[src/rtl/axi4s_long_divider.sv]
// axi4s_long_divider: AXI4-S responder computing (dividend << Q_BITS_P) / divisor by restoring division.
// Define AXI4S_LONG_DIVIDER_SIGNED_EN for two's-complement operands; the default build is unsigned.
module axi4s_long_divider #(
  parameter int AXI_DATA_WIDTH_P = 32,
  parameter int AXI_ID_WIDTH_P   = 4,
  parameter int N_BITS_P         = 32,
  parameter int Q_BITS_P         = 16
) (
  input  logic                        clk,
  input  logic                        rst_n,
  input  logic                        ing_tvalid,
  output logic                        ing_tready,
  input  logic [AXI_DATA_WIDTH_P-1:0] ing_tdata,
  input  logic                        ing_tlast,
  input  logic [AXI_ID_WIDTH_P-1:0]   ing_tid,
  output logic                        egr_tvalid,
  input  logic                        egr_tready,
  output logic [AXI_DATA_WIDTH_P-1:0] egr_tdata,
  output logic                        egr_tlast,
  output logic [AXI_ID_WIDTH_P-1:0]   egr_tid,
  output logic                        egr_tuser
);
  localparam int W_C  = N_BITS_P + Q_BITS_P;
  localparam int CW_C = $clog2(W_C + 1);
  typedef enum logic [1:0] {IDLE_E, WAIT_DIVISOR_E, DIVIDE_E, OUTPUT_E} state_t;
  state_t                      r_state;
  logic [N_BITS_P-1:0]         r_dividend, r_den, r_rem;
  logic [W_C-1:0]              r_num;
  logic [CW_C-1:0]             r_cnt;
  logic                        r_sign;
  logic                        r_tvalid, r_tlast, r_tuser;
  logic [AXI_DATA_WIDTH_P-1:0] r_tdata;
  logic [AXI_ID_WIDTH_P-1:0]   r_tid;
  logic [N_BITS_P-1:0]         w_op, w_dvd_mag, w_dvs_mag, w_sat;
  logic [N_BITS_P:0]           w_rem_sh;
  logic [W_C-1:0]              w_quo_nx;
  logic                        w_hs, w_ge, w_sign, w_ovf;
  logic [AXI_DATA_WIDTH_P-1:0] w_res, w_dz;
  assign w_op       = ing_tdata[N_BITS_P-1:0];
  assign ing_tready = (r_state == IDLE_E) || (r_state == WAIT_DIVISOR_E);
  assign w_hs       = ing_tvalid && ing_tready;
  // r_num shifts the dividend out of its MSB while quotient bits enter at the LSB
  assign w_rem_sh   = {r_rem, r_num[W_C-1]};
  assign w_ge       = w_rem_sh >= {1'b0, r_den};
  assign w_quo_nx   = {r_num[W_C-2:0], w_ge};
`ifdef AXI4S_LONG_DIVIDER_SIGNED_EN
  localparam logic [N_BITS_P-1:0] MAX_C = {1'b0, {(N_BITS_P-1){1'b1}}};
  localparam logic [N_BITS_P-1:0] MIN_C = ~MAX_C;
  assign w_dvd_mag = r_dividend[N_BITS_P-1] ? -r_dividend : r_dividend;
  assign w_dvs_mag = w_op[N_BITS_P-1] ? -w_op : w_op;
  assign w_sign    = r_dividend[N_BITS_P-1] ^ w_op[N_BITS_P-1];
  assign w_ovf     = w_quo_nx > (r_sign ? W_C'(MIN_C) : W_C'(MAX_C));
  assign w_sat     = w_ovf ? (r_sign ? MIN_C : MAX_C) :
                     (r_sign ? -w_quo_nx[N_BITS_P-1:0] : w_quo_nx[N_BITS_P-1:0]);
  assign w_res     = AXI_DATA_WIDTH_P'($signed(w_sat));
  assign w_dz      = AXI_DATA_WIDTH_P'($signed(r_dividend[N_BITS_P-1] ? MIN_C : MAX_C));
  wire w_unused = &{1'b0, ing_tdata};
`else
  localparam logic [N_BITS_P-1:0] MAX_C = '1;
  assign w_dvd_mag = r_dividend;
  assign w_dvs_mag = w_op;
  assign w_sign    = 1'b0;
  assign w_ovf     = w_quo_nx > W_C'(MAX_C);
  assign w_sat     = w_ovf ? MAX_C : w_quo_nx[N_BITS_P-1:0];
  assign w_res     = AXI_DATA_WIDTH_P'(w_sat);
  assign w_dz      = AXI_DATA_WIDTH_P'(MAX_C);
  wire w_unused = &{1'b0, ing_tdata, r_sign};
`endif
  always_ff @(posedge clk or negedge rst_n)
    if (!rst_n) begin
      r_state    <= IDLE_E;
      r_dividend <= '0;
      r_den      <= '0;
      r_rem      <= '0;
      r_num      <= '0;
      r_cnt      <= '0;
      r_sign     <= 1'b0;
      r_tvalid   <= 1'b0;
      r_tlast    <= 1'b0;
      r_tuser    <= 1'b0;
      r_tdata    <= '0;
      r_tid      <= '0;
    end else
      case (r_state)
        IDLE_E:
          if (w_hs && !ing_tlast) begin
            r_dividend <= w_op;
            r_state    <= WAIT_DIVISOR_E;
          end
        WAIT_DIVISOR_E:
          if (w_hs && !ing_tlast) r_dividend <= w_op;
          else if (w_hs) begin
            r_tid <= ing_tid;
            r_den <= w_dvs_mag;
            if (w_op == '0) begin
              r_tdata  <= w_dz;
              r_tuser  <= 1'b1;
              r_tvalid <= 1'b1;
              r_tlast  <= 1'b1;
              r_state  <= OUTPUT_E;
            end else begin
              r_num   <= W_C'(w_dvd_mag) << Q_BITS_P;
              r_rem   <= '0;
              r_cnt   <= CW_C'(W_C);
              r_sign  <= w_sign;
              r_state <= DIVIDE_E;
            end
          end
        DIVIDE_E: begin
          r_rem <= w_ge ? N_BITS_P'(w_rem_sh - {1'b0, r_den}) : w_rem_sh[N_BITS_P-1:0];
          r_num <= w_quo_nx;
          r_cnt <= r_cnt - 1'b1;
          if (r_cnt == CW_C'(1)) begin
            r_tdata  <= w_res;
            r_tuser  <= w_ovf;
            r_tvalid <= 1'b1;
            r_tlast  <= 1'b1;
            r_state  <= OUTPUT_E;
          end
        end
        default:
          if (egr_tready) begin
            r_tvalid <= 1'b0;
            r_tlast  <= 1'b0;
            r_state  <= IDLE_E;
          end
      endcase
  assign egr_tvalid = r_tvalid;
  assign egr_tdata  = r_tdata;
  assign egr_tlast  = r_tlast;
  assign egr_tid    = r_tid;
  assign egr_tuser  = r_tuser;
endmodule

[config.mk]
export PLATFORM = asap7
export DESIGN_NAME = axi4s_long_divider
export DESIGN_NICKNAME = d
export VERILOG_FILES = /design/src/rtl/axi4s_long_divider.sv
export SDC_FILE = /design/constraint.sdc
export NUM_CORES = 1
export LEC_CHECK = 0
export ABC_AREA = 1
export BUFFER_PORTS_ARGS = -buffer_cell BUFx4_ASAP7_75t_R
export CAP_MARGIN = 20
export CORE_MARGIN = 1
export CORE_UTILIZATION = 40
export CORNER = BC
export CTS_CLUSTER_DIAMETER = 8
export CTS_CLUSTER_SIZE = 24
export DETAILED_ROUTE_END_ITERATION = 6
export HOLD_SLACK_MARGIN = 10.0
export PLACE_DENSITY_LB_ADDON = 0.3
export SLEW_MARGIN = 20
export SYNTH_ARGS = -nofsm -noshare
export SYNTH_HDL_FRONTEND = slang
export SYNTH_SLANG_ARGS = --single-unit
[constraint.sdc]
# times in ps, capacitances in fF
create_clock -name clk -period 330 [get_ports clk]
set_input_delay 49.5 -clock clk [delete_from_list [all_inputs] [get_ports clk]]
set_output_delay 49.5 -clock clk [all_outputs]
set_load 1 [all_outputs]
# [Yosys cells after proc, flatten, opt, wreduce, memory -nomap -nowiden]
# Cells that the tools add are included.
[classes] n_addsub=2 magnitude_cmp=2 eq_ne=9 mux=34 n_bitwise=2 n_reduce_logical=16
[op_table] op="two-way mux 32 bit" count=9
[op_table] op="two-way mux 48 bit" count=3
[op_table] op="case mux 32 bit (2 select lines)" count=2
[op_table] op="case mux 48 bit (2 select lines)" count=1
[op_table] op="> comparator 48 x 32 -> 1 bit (second input constant)" count=1
[op_table] op=">= comparator 33 x 32 -> 1 bit" count=1
[op_table] op="zero test 32 bit" count=1
[op_table] op="subtractor 32 bit" count=1
[op_table] op="two-way mux 6 bit" count=3
[op_table] op="case mux 6 bit (2 select lines)" count=1
[op_table] op="two-way mux 2 bit" count=5
[op_table] op="AND reduction 5 bit" count=2
[op_table] op="inequality test 2 bit (second input constant)" count=4
[op_table] op="two-way mux 1 bit" count=7
[op_table] op="== test 6 x 1 -> 1 bit (second input constant)" count=1
[op_table] op="case mux 2 bit (3 select lines)" count=1
[op_table] op="AND reduction 6 bit" count=1
[op_table] op="subtractor 6 x 1 -> 6 bit (second input constant)" count=1
[op_table] op="inequality test 2 x 1 -> 1 bit (second input constant)" count=2
[op_table] op="AND reduction 4 bit" count=1
[op_table] op="nonzero test 4 bit" count=1
[op_table] op="case mux 1 bit (3 select lines)" count=1
[op_table] op="AND reduction 3 bit" count=1
[op_table] op="nonzero test 3 bit" count=1
[op_table] op="other kinds (11)" count=13
[word_totals] ff_bits=190 input_bits=41 output_inout_bits=40 word_cells=75

# [Logic depth before layout (Yosys ltp)]
# Gate-level depths: netlist of run 1.
[logic_depth] depth_word=6 depth_mapped=14 mapped_depth_nobuf=14

# [Least setup slack after synthesis of run 1]
# OpenSTA, ideal clock, no wires.
[synth_path] kind="reg2reg" start="register r_den[0]" end="register r_rem[30]" setup_time_ps=15.0 arrival_time_ps=226.1 t_required_ps=315.0 path_slack_ps=88.9 path_stages_with_launch=14 path_buffers=0 period_less_slack_ps=241.1 cell_sequence="DFFASRHQNx1 > INVx1 > NAND2x1 > INVx1 > FAx1 > INVx1 > NOR2x1 > OAI21x1 > NOR2x1 > OAI21x1 > NAND2x1 > XOR2x2 > NOR2x2 > OAI21x1"
[synth_between] elab_chain_cells=3 elab_cells_between_ends=4 classes_between="add/sub (1); order compare (1); mux (2)"
[synth_rtl] item="from (decl)" line_no="27" source="logic [N_BITS_P-1:0] r_dividend, r_den, r_rem;"
[synth_rtl] item="from (signal assigned)" line_no="94" source="r_den <= w_dvs_mag;"
[synth_rtl] item="subtractor 32 bit / >= comparator 33 x 32 -> 1 bit (equally long branches)" line_no="110, 44"
[synth_rtl] item="two-way mux 32 bit (*)" line_no="110" source="r_rem <= w_ge ? N_BITS_P'(w_rem_sh - {1'b0, r_den}) : w_rem_sh[N_BITS_P-1:0];"
[synth_rtl] item="case mux 32 bit (2 select lines) (*)" line_no="84" source="case (r_state)"
[synth_rtl] item="to (signal assigned)" line_no="110"
[synth_rtl] item="to (decl)" line_no="27"
# Mark *: on every way between the ends. The rest lies on a longest branch, timed or not.
# A chain may end at the register's enable or synchronous reset.

# [Worst setup path in the final report of run 1]
[layout_path] start="register r_den[13]" end="register r_rem[5]"
[layout_between] elab_chain_cells=3
[layout_rtl] item=">= comparator 33 x 32 -> 1 bit" line_no="44" source="assign w_ge = w_rem_sh >= {1'b0, r_den};"
[layout_rtl] item="two-way mux 32 bit" line_no="110"
[layout_rtl] item="case mux 32 bit (2 select lines)" line_no="84"
# No other way between the ends.

==> metrics.txt, run 1 <==
CP arrival=roughly 340 ps; CP Launch Type=register; Routed Antenna Nets=0; mean post-synth cell area=0.135 µm²; DP Wirelength=2.82 mm; PwrDens=about 34000 nW/µm²; Mapped Cells=approximately 1300; Diodes inserted=0; Netlist Area Pre-Place=181 µm²; gr ovfl total=0; post_cts resized=0; Worst Path Max Fanout=44; final setup vio count=0; clock latency on the worst-skew pair=66 ps; final wirelength=3.81 mm; R2R cell count=11; Die Y=23.2 µm; die area=roughly 540 µm²; Pleak=roughly 110 nW; core area=between 400 and 500 µm²; Hold EP=r_dividend[14]; TritonCTS buffer count=17; reg2reg end=r_rem[5]; final worst-path cycle share=87.1%; final hold violations=0; DRT Pass-1 Iters=4; fin nets=between 1500 and 2000; Worst Hold Launch=ing_tdata[14]; I/O Buffers=80; CTS tree=done; R2R Path Start=r_den[13]; RSZ-0062 raised after global routing=false; Area Growth Syn to Fin=14.8%; I/O pins=81; MaxCap Viol Count=0; DR DRC count=0; Setup TNS Final=0 ps; Final min period=287 ps; clk buf depth=2; initial DRC count=298; layout cell share with drive strength beyond 1=22.6%; H-tree levels=4; crit end category=register; sequential share of the synthesized area=about two fifths; fmax=3480 MHz; CTS clk-pin slew, worst paths=15 ps; vias per cell=6.91; number of global-route vias before repair=11270; Hold Path Depth=3; Final Max Slew Viols=0; routability cong.=0.580; worst reg-to-reg setup slack=43 ps; CP Class=reg2reg; clk sinks=190; via count=12397; first-pass GRT wire length=5.98 mm; Synth Warn #=1; Rel. slew slack=57.7%; initial core utilization=between 40% and 50%; Slew @ Worst Pin=135 ps; outcome=complete, no violations; largest net degree at the start of global routing=66; clock skew=4.82 ps; clk root buf=BUFx4; Synth Register Bits=190; worst hold path class=in2reg; VDD IR-drop max=about 0.012 V; beginning of the critical path=r_den[13]; final design utilization=46.5%; Routed WL per cell=~2.1 µm; GRT Total Usage=a little under 9%; hold_buf cts=46; setup bufs post-CTS=0; Die W=23.2 µm; WP data required=about 380 ps; Core Rows=78; synth unique cells=37
-- worst max path at each step --
stage / endpoint / slack, ps / cells past startpoint
2_1_floorplan: r_rem[30] / 89 / 13
3_3_place_gp: r_rem[29] / 50 / 11
3_5_place_dp: r_rem[29] / 51 / 11
4_1_cts: r_rem[29] / 46 / 11
5_1_grt: r_rem[17] / 34 / 11
6_report: r_rem[5] / 43 / 11
-- Yosys cell counts (all sizes together) --
cell	n	area, µm²
TIEHI	1	0.0437
AOI21	80	9.33
NAND3	7	1.12
NOR3	2	0.321
AO32	3	0.350
AND3	52	4.67
OAI22	12	1.75
OR4	8	0.816
OAI21	116	13.5
BUF	63	5.74
XNOR2	31	5.04
NOR2	156	14.8
AOI22	14	2.04
DFFASRHQN	190	72.0
AND2	36	3.56
AND4	5	0.510
OR5	1	0.117
AO21	167	14.6
NAND2	103	9.42
OR2	27	2.36
AND5	4	0.467
INV	181	7.95
XOR2	40	6.42
MAJ	1	0.131
FA	1	0.204
OA21	32	3.27
-- per-layer routing --
layer | vias to the layer above | routed length [µm] | GRT usage (%)
M7 | - | 0 | 0
M6 | 0 | 0 | 0
M5 | 0 | 39 | 1.19
M4 | 48 | 309 | 2.08
M3 | 554 | 1870 | 17.1
M2 | 7087 | 1590 | 22.0
M1 | 4708 | - | -
-- kinds of logic (layout without fill, tap and decap cells) --
family                   Yosys count  after routing  synth area share [%]
AO/OA/AOI/OAI                    424            424                  24.9
XOR/XNOR                          71             71                  6.35
adder cells (fa/ha/maj)            2              2                 0.186
buffers and inverters            244            360                  7.58
flip-flops                       190            190                  39.9
other                              1            190                0.0242
AND/OR/NAND/NOR                  401            401                  21.1
-- where the power goes --
| part | switching (W) | leakage, nW | internal [W] |
|---|---|---|---|
| Sequential | 0.000403 | 21.6 | 0.00137 |
| Combinational | 0.00259 | 80.8 | 0.00198 |
| Clock | 0.000357 | 4.91 | 0.000386 |
-- metrics by stage --
| stage | hold slack, ps | instance area (µm²) | std cells | setup WS [ps] | power (W) |
|---|---|---|---|---|---|
| 3_5_place_dp | 37.6 | 198 | 1714 | 50.5 | 0.00635 |
| 5_1_grt | 10.3 | 207 | 1794 | 34.4 | 0.00736 |
| 3_3_place_gp | 37.3 | 198 | 1714 | 50.3 | 0.00633 |
| 2_1_floorplan | 32.6 | 189 | 1522 | 88.9 | 0.00590 |
| 4_1_cts | 10.1 | 207 | 1792 | 46.3 | 0.00711 |
| 6_report | 14.8 | 207 | 1794 | 42.7 | 0.00709 |
-- worst max-delay path, stage by stage, from the launching register on --
cell and delay (ps):
DFFASRHQNx1 62, XNOR2x1 28, INVx1 17, NOR2x2 15
NAND2x1 16, OAI21x1 12, AOI21x1 13, OAI21x1 14
AOI21x1 15, BUFx6f 31, NOR2x1 17, OAI21x1 12
-- state kept, by name (all words and copies together) (netlist names) --
name,cells
r_cnt,6
r_den,32
r_rem,32
r_state,2
egr_tlast,1
egr_tdata,32
r_dividend,32
r_num,48
egr_tuser,1
egr_tid,4
-- final cells by class --
| type | instances | area, µm² |
|---|---|---|
| inverters | 181 | 7.95 |
| well taps | 156 | 4.55 |
| tie cells | 190 | 8.31 |
| flip-flops and latches | 190 | 72.0 |
| multi-input cells | 898 | 94.8 |
| fillers | 2242 | 238 |
| clock inverters | 11 | 1.74 |
| repair buffers | 147 | 13.7 |
| clock buffers | 21 | 4.24 |
-- layout by cell type, fill, tap and decap left out, drive strengths merged --
cell       Yosys  final
NAND3          7      7
AOI21         80     80
OAI22         12     12
NOR3           2      2
BUF           63    168
AND4           5      5
OR2           27     27
TIEHI          1    190
NOR2         156    156
XNOR2         31     31
OR4            8      8
INV          181    189
MAJ            1      1
OA21          32     32
FA             1      1
CKINVDC        0      3
NAND2        103    103
XOR2          40     40
DFFASRHQN    190    190
AO21         167    167
AND5           4      4
OR5            1      1
AND2          36     36
AO32           3      3
AND3          52     52
OAI21        116    116
AOI22         14     14
No activity file was read; power rests on OpenSTA's default activity.
==> run 2, diff against run 1 <==
==> constraint.sdc (replaced) <==
# times in ps, capacitances in fF
create_clock -name clk -period 350 [get_ports clk]
set_input_delay 52.5 -clock clk [delete_from_list [all_inputs] [get_ports clk]]
set_output_delay 52.5 -clock clk [all_outputs]
set_load 1 [all_outputs]
==> run 2 against run 1 <==
  * Critical path depth stayed put
  * Non-clock buffer count shrank 16
  * Clock skew about the same
  * Sequential power decreased by 6%
  * Cell count shrank 0.89%
  * Power shrank 5.7%
  * Clock-buffer cell count up 3
  * Critical path type unchanged
  * Largest cell class unchanged
==> metrics.txt, run 2 (synthesis gave the netlist of run 1 again) <==
hold_buf cts=33 (was 46); clk buf depth=2 (unchanged); vias per cell=6.98 (was 6.91); PwrDens=32500 nW/µm² (was 34200 nW/µm²); Final Max Slew Viols=0 (unchanged); die area=540 µm² (unchanged); Worst Hold Launch=ing_tid[2] (was ing_tdata[14]); Slew @ Worst Pin=144 ps (was 135 ps); M3 WL=1.85 mm (was 1.87 mm); WP data required=399 ps (was 379 ps); CP Class=reg2reg (unchanged); routability cong.=0.568 (was 0.580); Hold Path Depth=3 (unchanged); most frequent cells in the layout=DFFASRHQNx1, TIEHIx1, INVx1 (unchanged); flip-flop and latch area=72.0 µm² (unchanged); Design Power=0.00669 W (was 0.00709 W); number of global-route vias before repair=11492 (was 11270); Diodes inserted=0 (unchanged); M2 wire length=1.56 mm (was 1.59 mm); Hold EP=egr_tid[2] (was r_dividend[14]); clk root buf=BUFx4 (unchanged); Worst Path Max Fanout=41 (was 44); CTS clk-pin slew, worst paths=14 ps (was 15 ps); core area=446 µm² (unchanged); largest net degree at the start of global routing=73 (was 66); CTS tree=done (unchanged); initial core utilization=40.5% (unchanged); Setup TNS Final=0 ps (unchanged); Core Rows=78 (unchanged); Final min period=309 ps (was 287 ps); Area Growth Syn to Fin=14.1% (was 14.8%); MaxCap Viol Count=0 (unchanged); DP Wirelength=2.79 mm (was 2.82 mm); Fill cells=2233 (was 2242); Routed Antenna Nets=0 (unchanged); I/O pins=81 (unchanged); layout cell share with drive strength beyond 1=21.9% (was 22.6%); critical-path cell list=XNOR2x1 -> INVx1 -> NOR2x2 -> NAND2x1 -> OAI21x1 -> AOI21x1 -> OAI21x1 -> AOI21x1 -> BUFx3 -> AND2x2 -> OAI22x1 (was XNOR2x1 -> INVx1 -> NOR2x2 -> NAND2x1 -> OAI21x1 -> AOI21x1 -> OAI21x1 -> AOI21x1 -> BUFx6f -> NOR2x1 -> OAI21x1); fin nets=1651 (was 1667); Routed WL per cell=2.13 µm (was 2.12 µm); crit end category=register (unchanged); setup bufs post-CTS=0 (unchanged); Die Y=23.2 µm (unchanged); Rel. slew slack=54.9% (was 57.7%); H-tree levels=4 (unchanged); clk sinks=190 (unchanged); gr ovfl total=0 (unchanged); final hold violations=0 (unchanged); Reg with most FFs=r_num (unchanged); reg2reg end=r_rem[14] (was r_rem[5]); worst reg-to-reg setup slack=41 ps (was 43 ps); Slowest cell on crit path=DFFASRHQNx1 (unchanged); TritonCTS buffer count=17 (unchanged); area of the multi-input gates=94.8 µm² (unchanged); I/O Buffers=80 (unchanged); initial DRC count=227 (was 298); Pleak=107 nW (about the same); CP Launch Type=register (unchanged); clock skew=4.82 ps (about the same); via count=12415 (was 12397); Die W=23.2 µm (unchanged); DRT Pass-1 Iters=3 (was 4); final wirelength=3.79 mm (was 3.81 mm); GRT Total Usage=8.73% (was 8.66%); pre-CTS setup slack=62.1 ps (was 50.5 ps); CP max stage delay=63 ps (was 62 ps); outcome=complete, no violations (unchanged); fmax=3240 MHz (was 3480 MHz); RSZ-0062 raised after global routing=false (unchanged); R2R cell count=11 (unchanged); VDD IR-drop max=0.0148 V (was 0.0122 V); final setup margin=41.2 ps (was 42.7 ps); final setup vio count=0 (unchanged); CP arrival=358 ps (was 337 ps); post_cts resized=0 (unchanged); final worst-path cycle share=88.2% (was 87.1%); first-pass GRT wire length=6.02 mm (was 5.98 mm); max FFs per register=48 (unchanged); M4 wire len=335 µm (was 309 µm); worst hold path class=in2reg (unchanged); DR DRC count=0 (unchanged); R2R Path Start=r_den[13] (unchanged); clock latency on the worst-skew pair=66 ps (about the same)
-- run 2: cell count changes in the layout (fill, tap and decap cells not counted) --
cell,change
BUFx8,+1
INVx3,-1
CKINVDCx5p33,+1
INVx4,-1
CKINVDCx6p67,-2
BUFx6f,-2
BUFx12,+1
BUFx2,-11
BUFx3,-2
-- run 2: worst max path at each step --
stage	from	end	slack, ps	cells after the start
5_1_grt	r_den[13]	r_rem[7]	36	11
4_1_cts	r_den[13]	r_rem[16]	58	11
3_3_place_gp	r_den[13]	r_rem[16]	65	11
6_report	r_den[13]	r_rem[14]	41	11
2_1_floorplan	r_den[0]	r_rem[30]	109	13
3_5_place_dp	r_den[13]	r_rem[7]	62	11
-- run 2: layout make-up --
cell class	count	share of cell area, %
clock buffer	24	2.29
inverter	181	3.86
sequential	190	35.0
timing repair buffer	131	6.02
tap	156	2.21
clock inverter	8	0.581
tie	190	4.04
multi-input combinational	898	46.0
-- run 2: per-stage QoR --
step / utilization, % / cells / cell area, µm² / hold slack [ps]
after global placement: 44.3 / 1710 / 197 / 37.3
after global routing: 46.2 / 1778 / 206 / 10.6
final: 46.2 / 1778 / 206 / 14.9
after detailed placement: 44.3 / 1710 / 197 / 37.7
after CTS: 46.1 / 1775 / 206 / 10.4
after floorplan: - / 1522 / 189 / 35.6
-- run 2: metal layers --
layer / vias up / track usage, % / share of wire (%)
M7: - / 0 / 0
M6: 0 / 0 / 0
M5: 0 / 1.33 / 1.3
M4: 61 / 2.20 / 8.8
M3: 647 / 17.3 / 49
M2: 7029 / 21.9 / 41
M1: 4678 / - / -
-- run 2: power by group --
part           internal (W)  total [W]  switching (W)  leakage, nW
sequential          0.00129    0.00167       0.000375         21.6
combinational       0.00186    0.00431        0.00244         79.9
clock              0.000392   0.000716       0.000324         5.08
-- run 2: worst max-delay path: cells and delay by family (launching register included) --
kind | cells | cell delay, ps
buffers and inverters | 2 | 49
AO/OA/AOI/OAI | 5 | 56
AND/OR/NAND/NOR | 3 | 66
flip-flops | 1 | 63
XOR/XNOR | 1 | 25
==> run 3, diff against run 2 <==
--- a/config.mk
+++ b/config.mk
@@ -16,6 +16,7 @@
 export DETAILED_ROUTE_END_ITERATION = 6
 export HOLD_SLACK_MARGIN = 10.0
 export PLACE_DENSITY_LB_ADDON = 0.3
+export RECOVER_POWER = 50
 export SLEW_MARGIN = 20
 export SYNTH_ARGS = -nofsm -noshare
 export SYNTH_HDL_FRONTEND = slang
==> run 3 against run 2 <==
  * Combinational power barely moved
  * Sequential share of layout area is essentially flat
  * Power hardly changed
  * Critical path type unchanged
  * Critical endpoint unchanged
  * Largest cell class unchanged
  * Largest power group unchanged
==> metrics.txt, run 3 (synthesis gave the netlist of run 1 again) <==
R2R cell count=11 (unchanged); DR DRC count=0 (unchanged); CP Class=reg2reg (unchanged); H-tree levels=4 (unchanged); clock skew=4.93 ps (was 4.82 ps); flip-flop and latch area=72.0 µm² (unchanged); die area=540 µm² (unchanged); GRT Total Usage=8.73% (unchanged); Reg with most FFs=r_num (unchanged); via count=12455 (was 12415); P_sw=0.00314 W (about the same); most frequent cells in the layout=DFFASRHQNx1, TIEHIx1, INVx1 (unchanged); max FFs per register=48 (unchanged); clock latency on the worst-skew pair=66 ps (about the same); VDD IR-drop max=0.0148 V (about the same); DRT Pass-1 Iters=4 (was 3); layout cell share with drive strength beyond 1=21.9% (unchanged); CP Launch Type=register (unchanged); final hold violations=0 (unchanged); area of the multi-input gates=94.8 µm² (unchanged); first-pass GRT wire length=6.02 mm (unchanged); Final Cell Area=206 µm² (about the same); fmax=3260 MHz (was 3240 MHz); initial core utilization=40.5% (unchanged); critical-path cell list=XNOR2x1 -> INVx1 -> NOR2x2 -> NAND2x1 -> OAI21x1 -> AOI21x1 -> OAI21x1 -> AOI21x1 -> BUFx3 -> AND2x2 -> OAI22x1 (unchanged); largest net degree at the start of global routing=73 (unchanged); M2 wire length=1.55 mm (was 1.56 mm); initial DRC count=240 (was 227); Post-Layout Cell Count=1778 (unchanged); core area=446 µm² (unchanged); Worst Setup EP=r_rem[14] (unchanged); Fill cells=2239 (was 2233); R2R Path Start=r_den[13] (unchanged); vias per cell=7.01 (was 6.98); WP data required=399 ps (about the same); MaxCap Viol Count=0 (unchanged); TritonCTS buffer count=17 (unchanged); CP max stage delay=63 ps (about the same); Reg power frac=25.0% (was 24.9%); worst reg-to-reg setup slack=43 ps (was 41 ps); outcome=complete, no violations (unchanged); RSZ-0062 raised after global routing=false (unchanged); number of global-route vias before repair=11492 (unchanged); crit end category=register (unchanged); gr ovfl total=0 (unchanged); worst hold path class=in2reg (unchanged); Logic pwr share=64.3% (was 64.4%); routability cong.=0.568 (unchanged); I/O Buffers=80 (unchanged); final wirelength=3.79 mm (about the same); Routed WL per cell=2.13 µm (about the same); Diodes inserted=0 (unchanged); DP Wirelength=2.79 mm (unchanged); Buf/Inv on CP=2 (unchanged); final setup vio count=0 (unchanged); Routed Antenna Nets=0 (unchanged); Int Power=0.00355 W (about the same); clk root buf=BUFx4 (unchanged); pre-CTS setup slack=62.1 ps (unchanged); I/O pins=81 (unchanged); beginning of the critical path=r_den[13] (unchanged); Switching Share=46.9% (was 47.0%); Pleak=106 nW (was 107 nW); Final min period=307 ps (was 309 ps); CP arrival=356 ps (was 358 ps); Setup TNS Final=0 ps (unchanged); M4 wire len=335 µm (unchanged); final design utilization=46.1% (was 46.2%); clk sinks=190 (unchanged); CTS clk-pin slew, worst paths=14 ps (about the same); dpl cells=1710 (unchanged); Rel. slew slack=28.4% (was 54.9%); reg2reg end=r_rem[14] (unchanged); Worst Path Max Fanout=41 (unchanged); PwrDens=32500 nW/µm² (about the same); fin nets=1651 (unchanged); M3 WL=1.85 mm (about the same); Die W=23.2 µm (unchanged); final setup margin=43.1 ps (was 41.2 ps); clk buf depth=2 (unchanged); CTS tree=done (unchanged); Area Growth Syn to Fin=13.9% (was 14.1%); Worst path top cell family by delay=simple AND/OR/NAND/NOR gates (unchanged); Core Rows=78 (unchanged); Slowest cell on crit path=DFFASRHQNx1 (unchanged); Final Max Slew Viols=0 (unchanged); clock share of power=10.7% (about the same); Slew @ Worst Pin=229 ps (was 144 ps); final worst-path cycle share=87.7% (was 88.2%); Die Y=23.2 µm (unchanged); DP Area=197 µm² (unchanged); cell count along the critical path=11 (unchanged)
[run 3: cell count changes in the layout (fill, tap and decap cells not counted)]
cell	change
BUFx4	-1
BUFx2	+5
BUFx6f	-3
BUFx3	-1
[run 3: metrics by stage]
| step | hold WS, ps | total power, W |
|---|---|---|
| 2_1_floorplan | 35.6 | 0.00557 |
| 3_3_place_gp | 37.3 | 0.00595 |
| 3_5_place_dp | 37.7 | 0.00598 |
| 4_1_cts | 10.4 | 0.00671 |
| 5_1_grt | 10.6 | 0.00696 |
| 6_report | 15.1 | 0.00669 |
[run 3: power by group through the flow]
stage / registers, W / clock network [W] / logic, W
after floorplan: 0.00161 / 0 / 0.00395
after global placement: 0.00168 / 0 / 0.00427
after detailed placement: 0.00169 / 0 / 0.00429
after CTS: 0.00167 / 0.000726 / 0.00431
after global routing: 0.00170 / 0.000750 / 0.00451
final: 0.00167 / 0.000716 / 0.00431
[run 3: worst min path at each step]
stage	endpoint	slack [ps]	cells past startpoint	from
floorplan	egr_tdata[0]	36	0	rst_n
global placement	r_num[23]	37	1	r_num[23]
detailed placement	r_num[21]	38	1	r_num[21]
CTS	egr_tid[1]	10	3	ing_tid[1]
global route	egr_tid[2]	11	3	ing_tid[2]
finish	egr_tid[2]	15	3	ing_tid[2]
[run 3: layer usage]
metal / global-route usage (%) / share of wire, % / vias up
M1: - / - / 4678
M2: 21.9 / 41 / 7061
M3: 17.3 / 49 / 653
M4: 2.20 / 8.8 / 63
M5: 1.33 / 1.3 / 0
M6: 0 / 0 / 0
M7: 0 / 0 / -
[run 3: final cells by class]
type,instances,share of cell area [%]
repair buffers,131,5.90
multi-input cells,898,46.1
inverters,181,3.86
tie cells,190,4.04
clock buffers,24,2.30
flip-flops and latches,190,35.0
clock inverters,8,0.581
well taps,156,2.21
[run 3: worst reg2reg max path: stages (launching register included)]
cell and delay (ps):
DFFASRHQNx1 63, XNOR2x1 28, INVx1 14, NOR2x2 15, NAND2x1 13, OAI21x1 16, AOI21x1 11, OAI21x1 9
AOI21x1 11, BUFx3 34, AND2x2 68, OAI22x1 9
[run 3: timing repair]
item,4_1_cts,5_1_grt
hold buffers,33,3
setup buffers,0,0
resized for setup,0,0
hold endpoints to repair,65,3
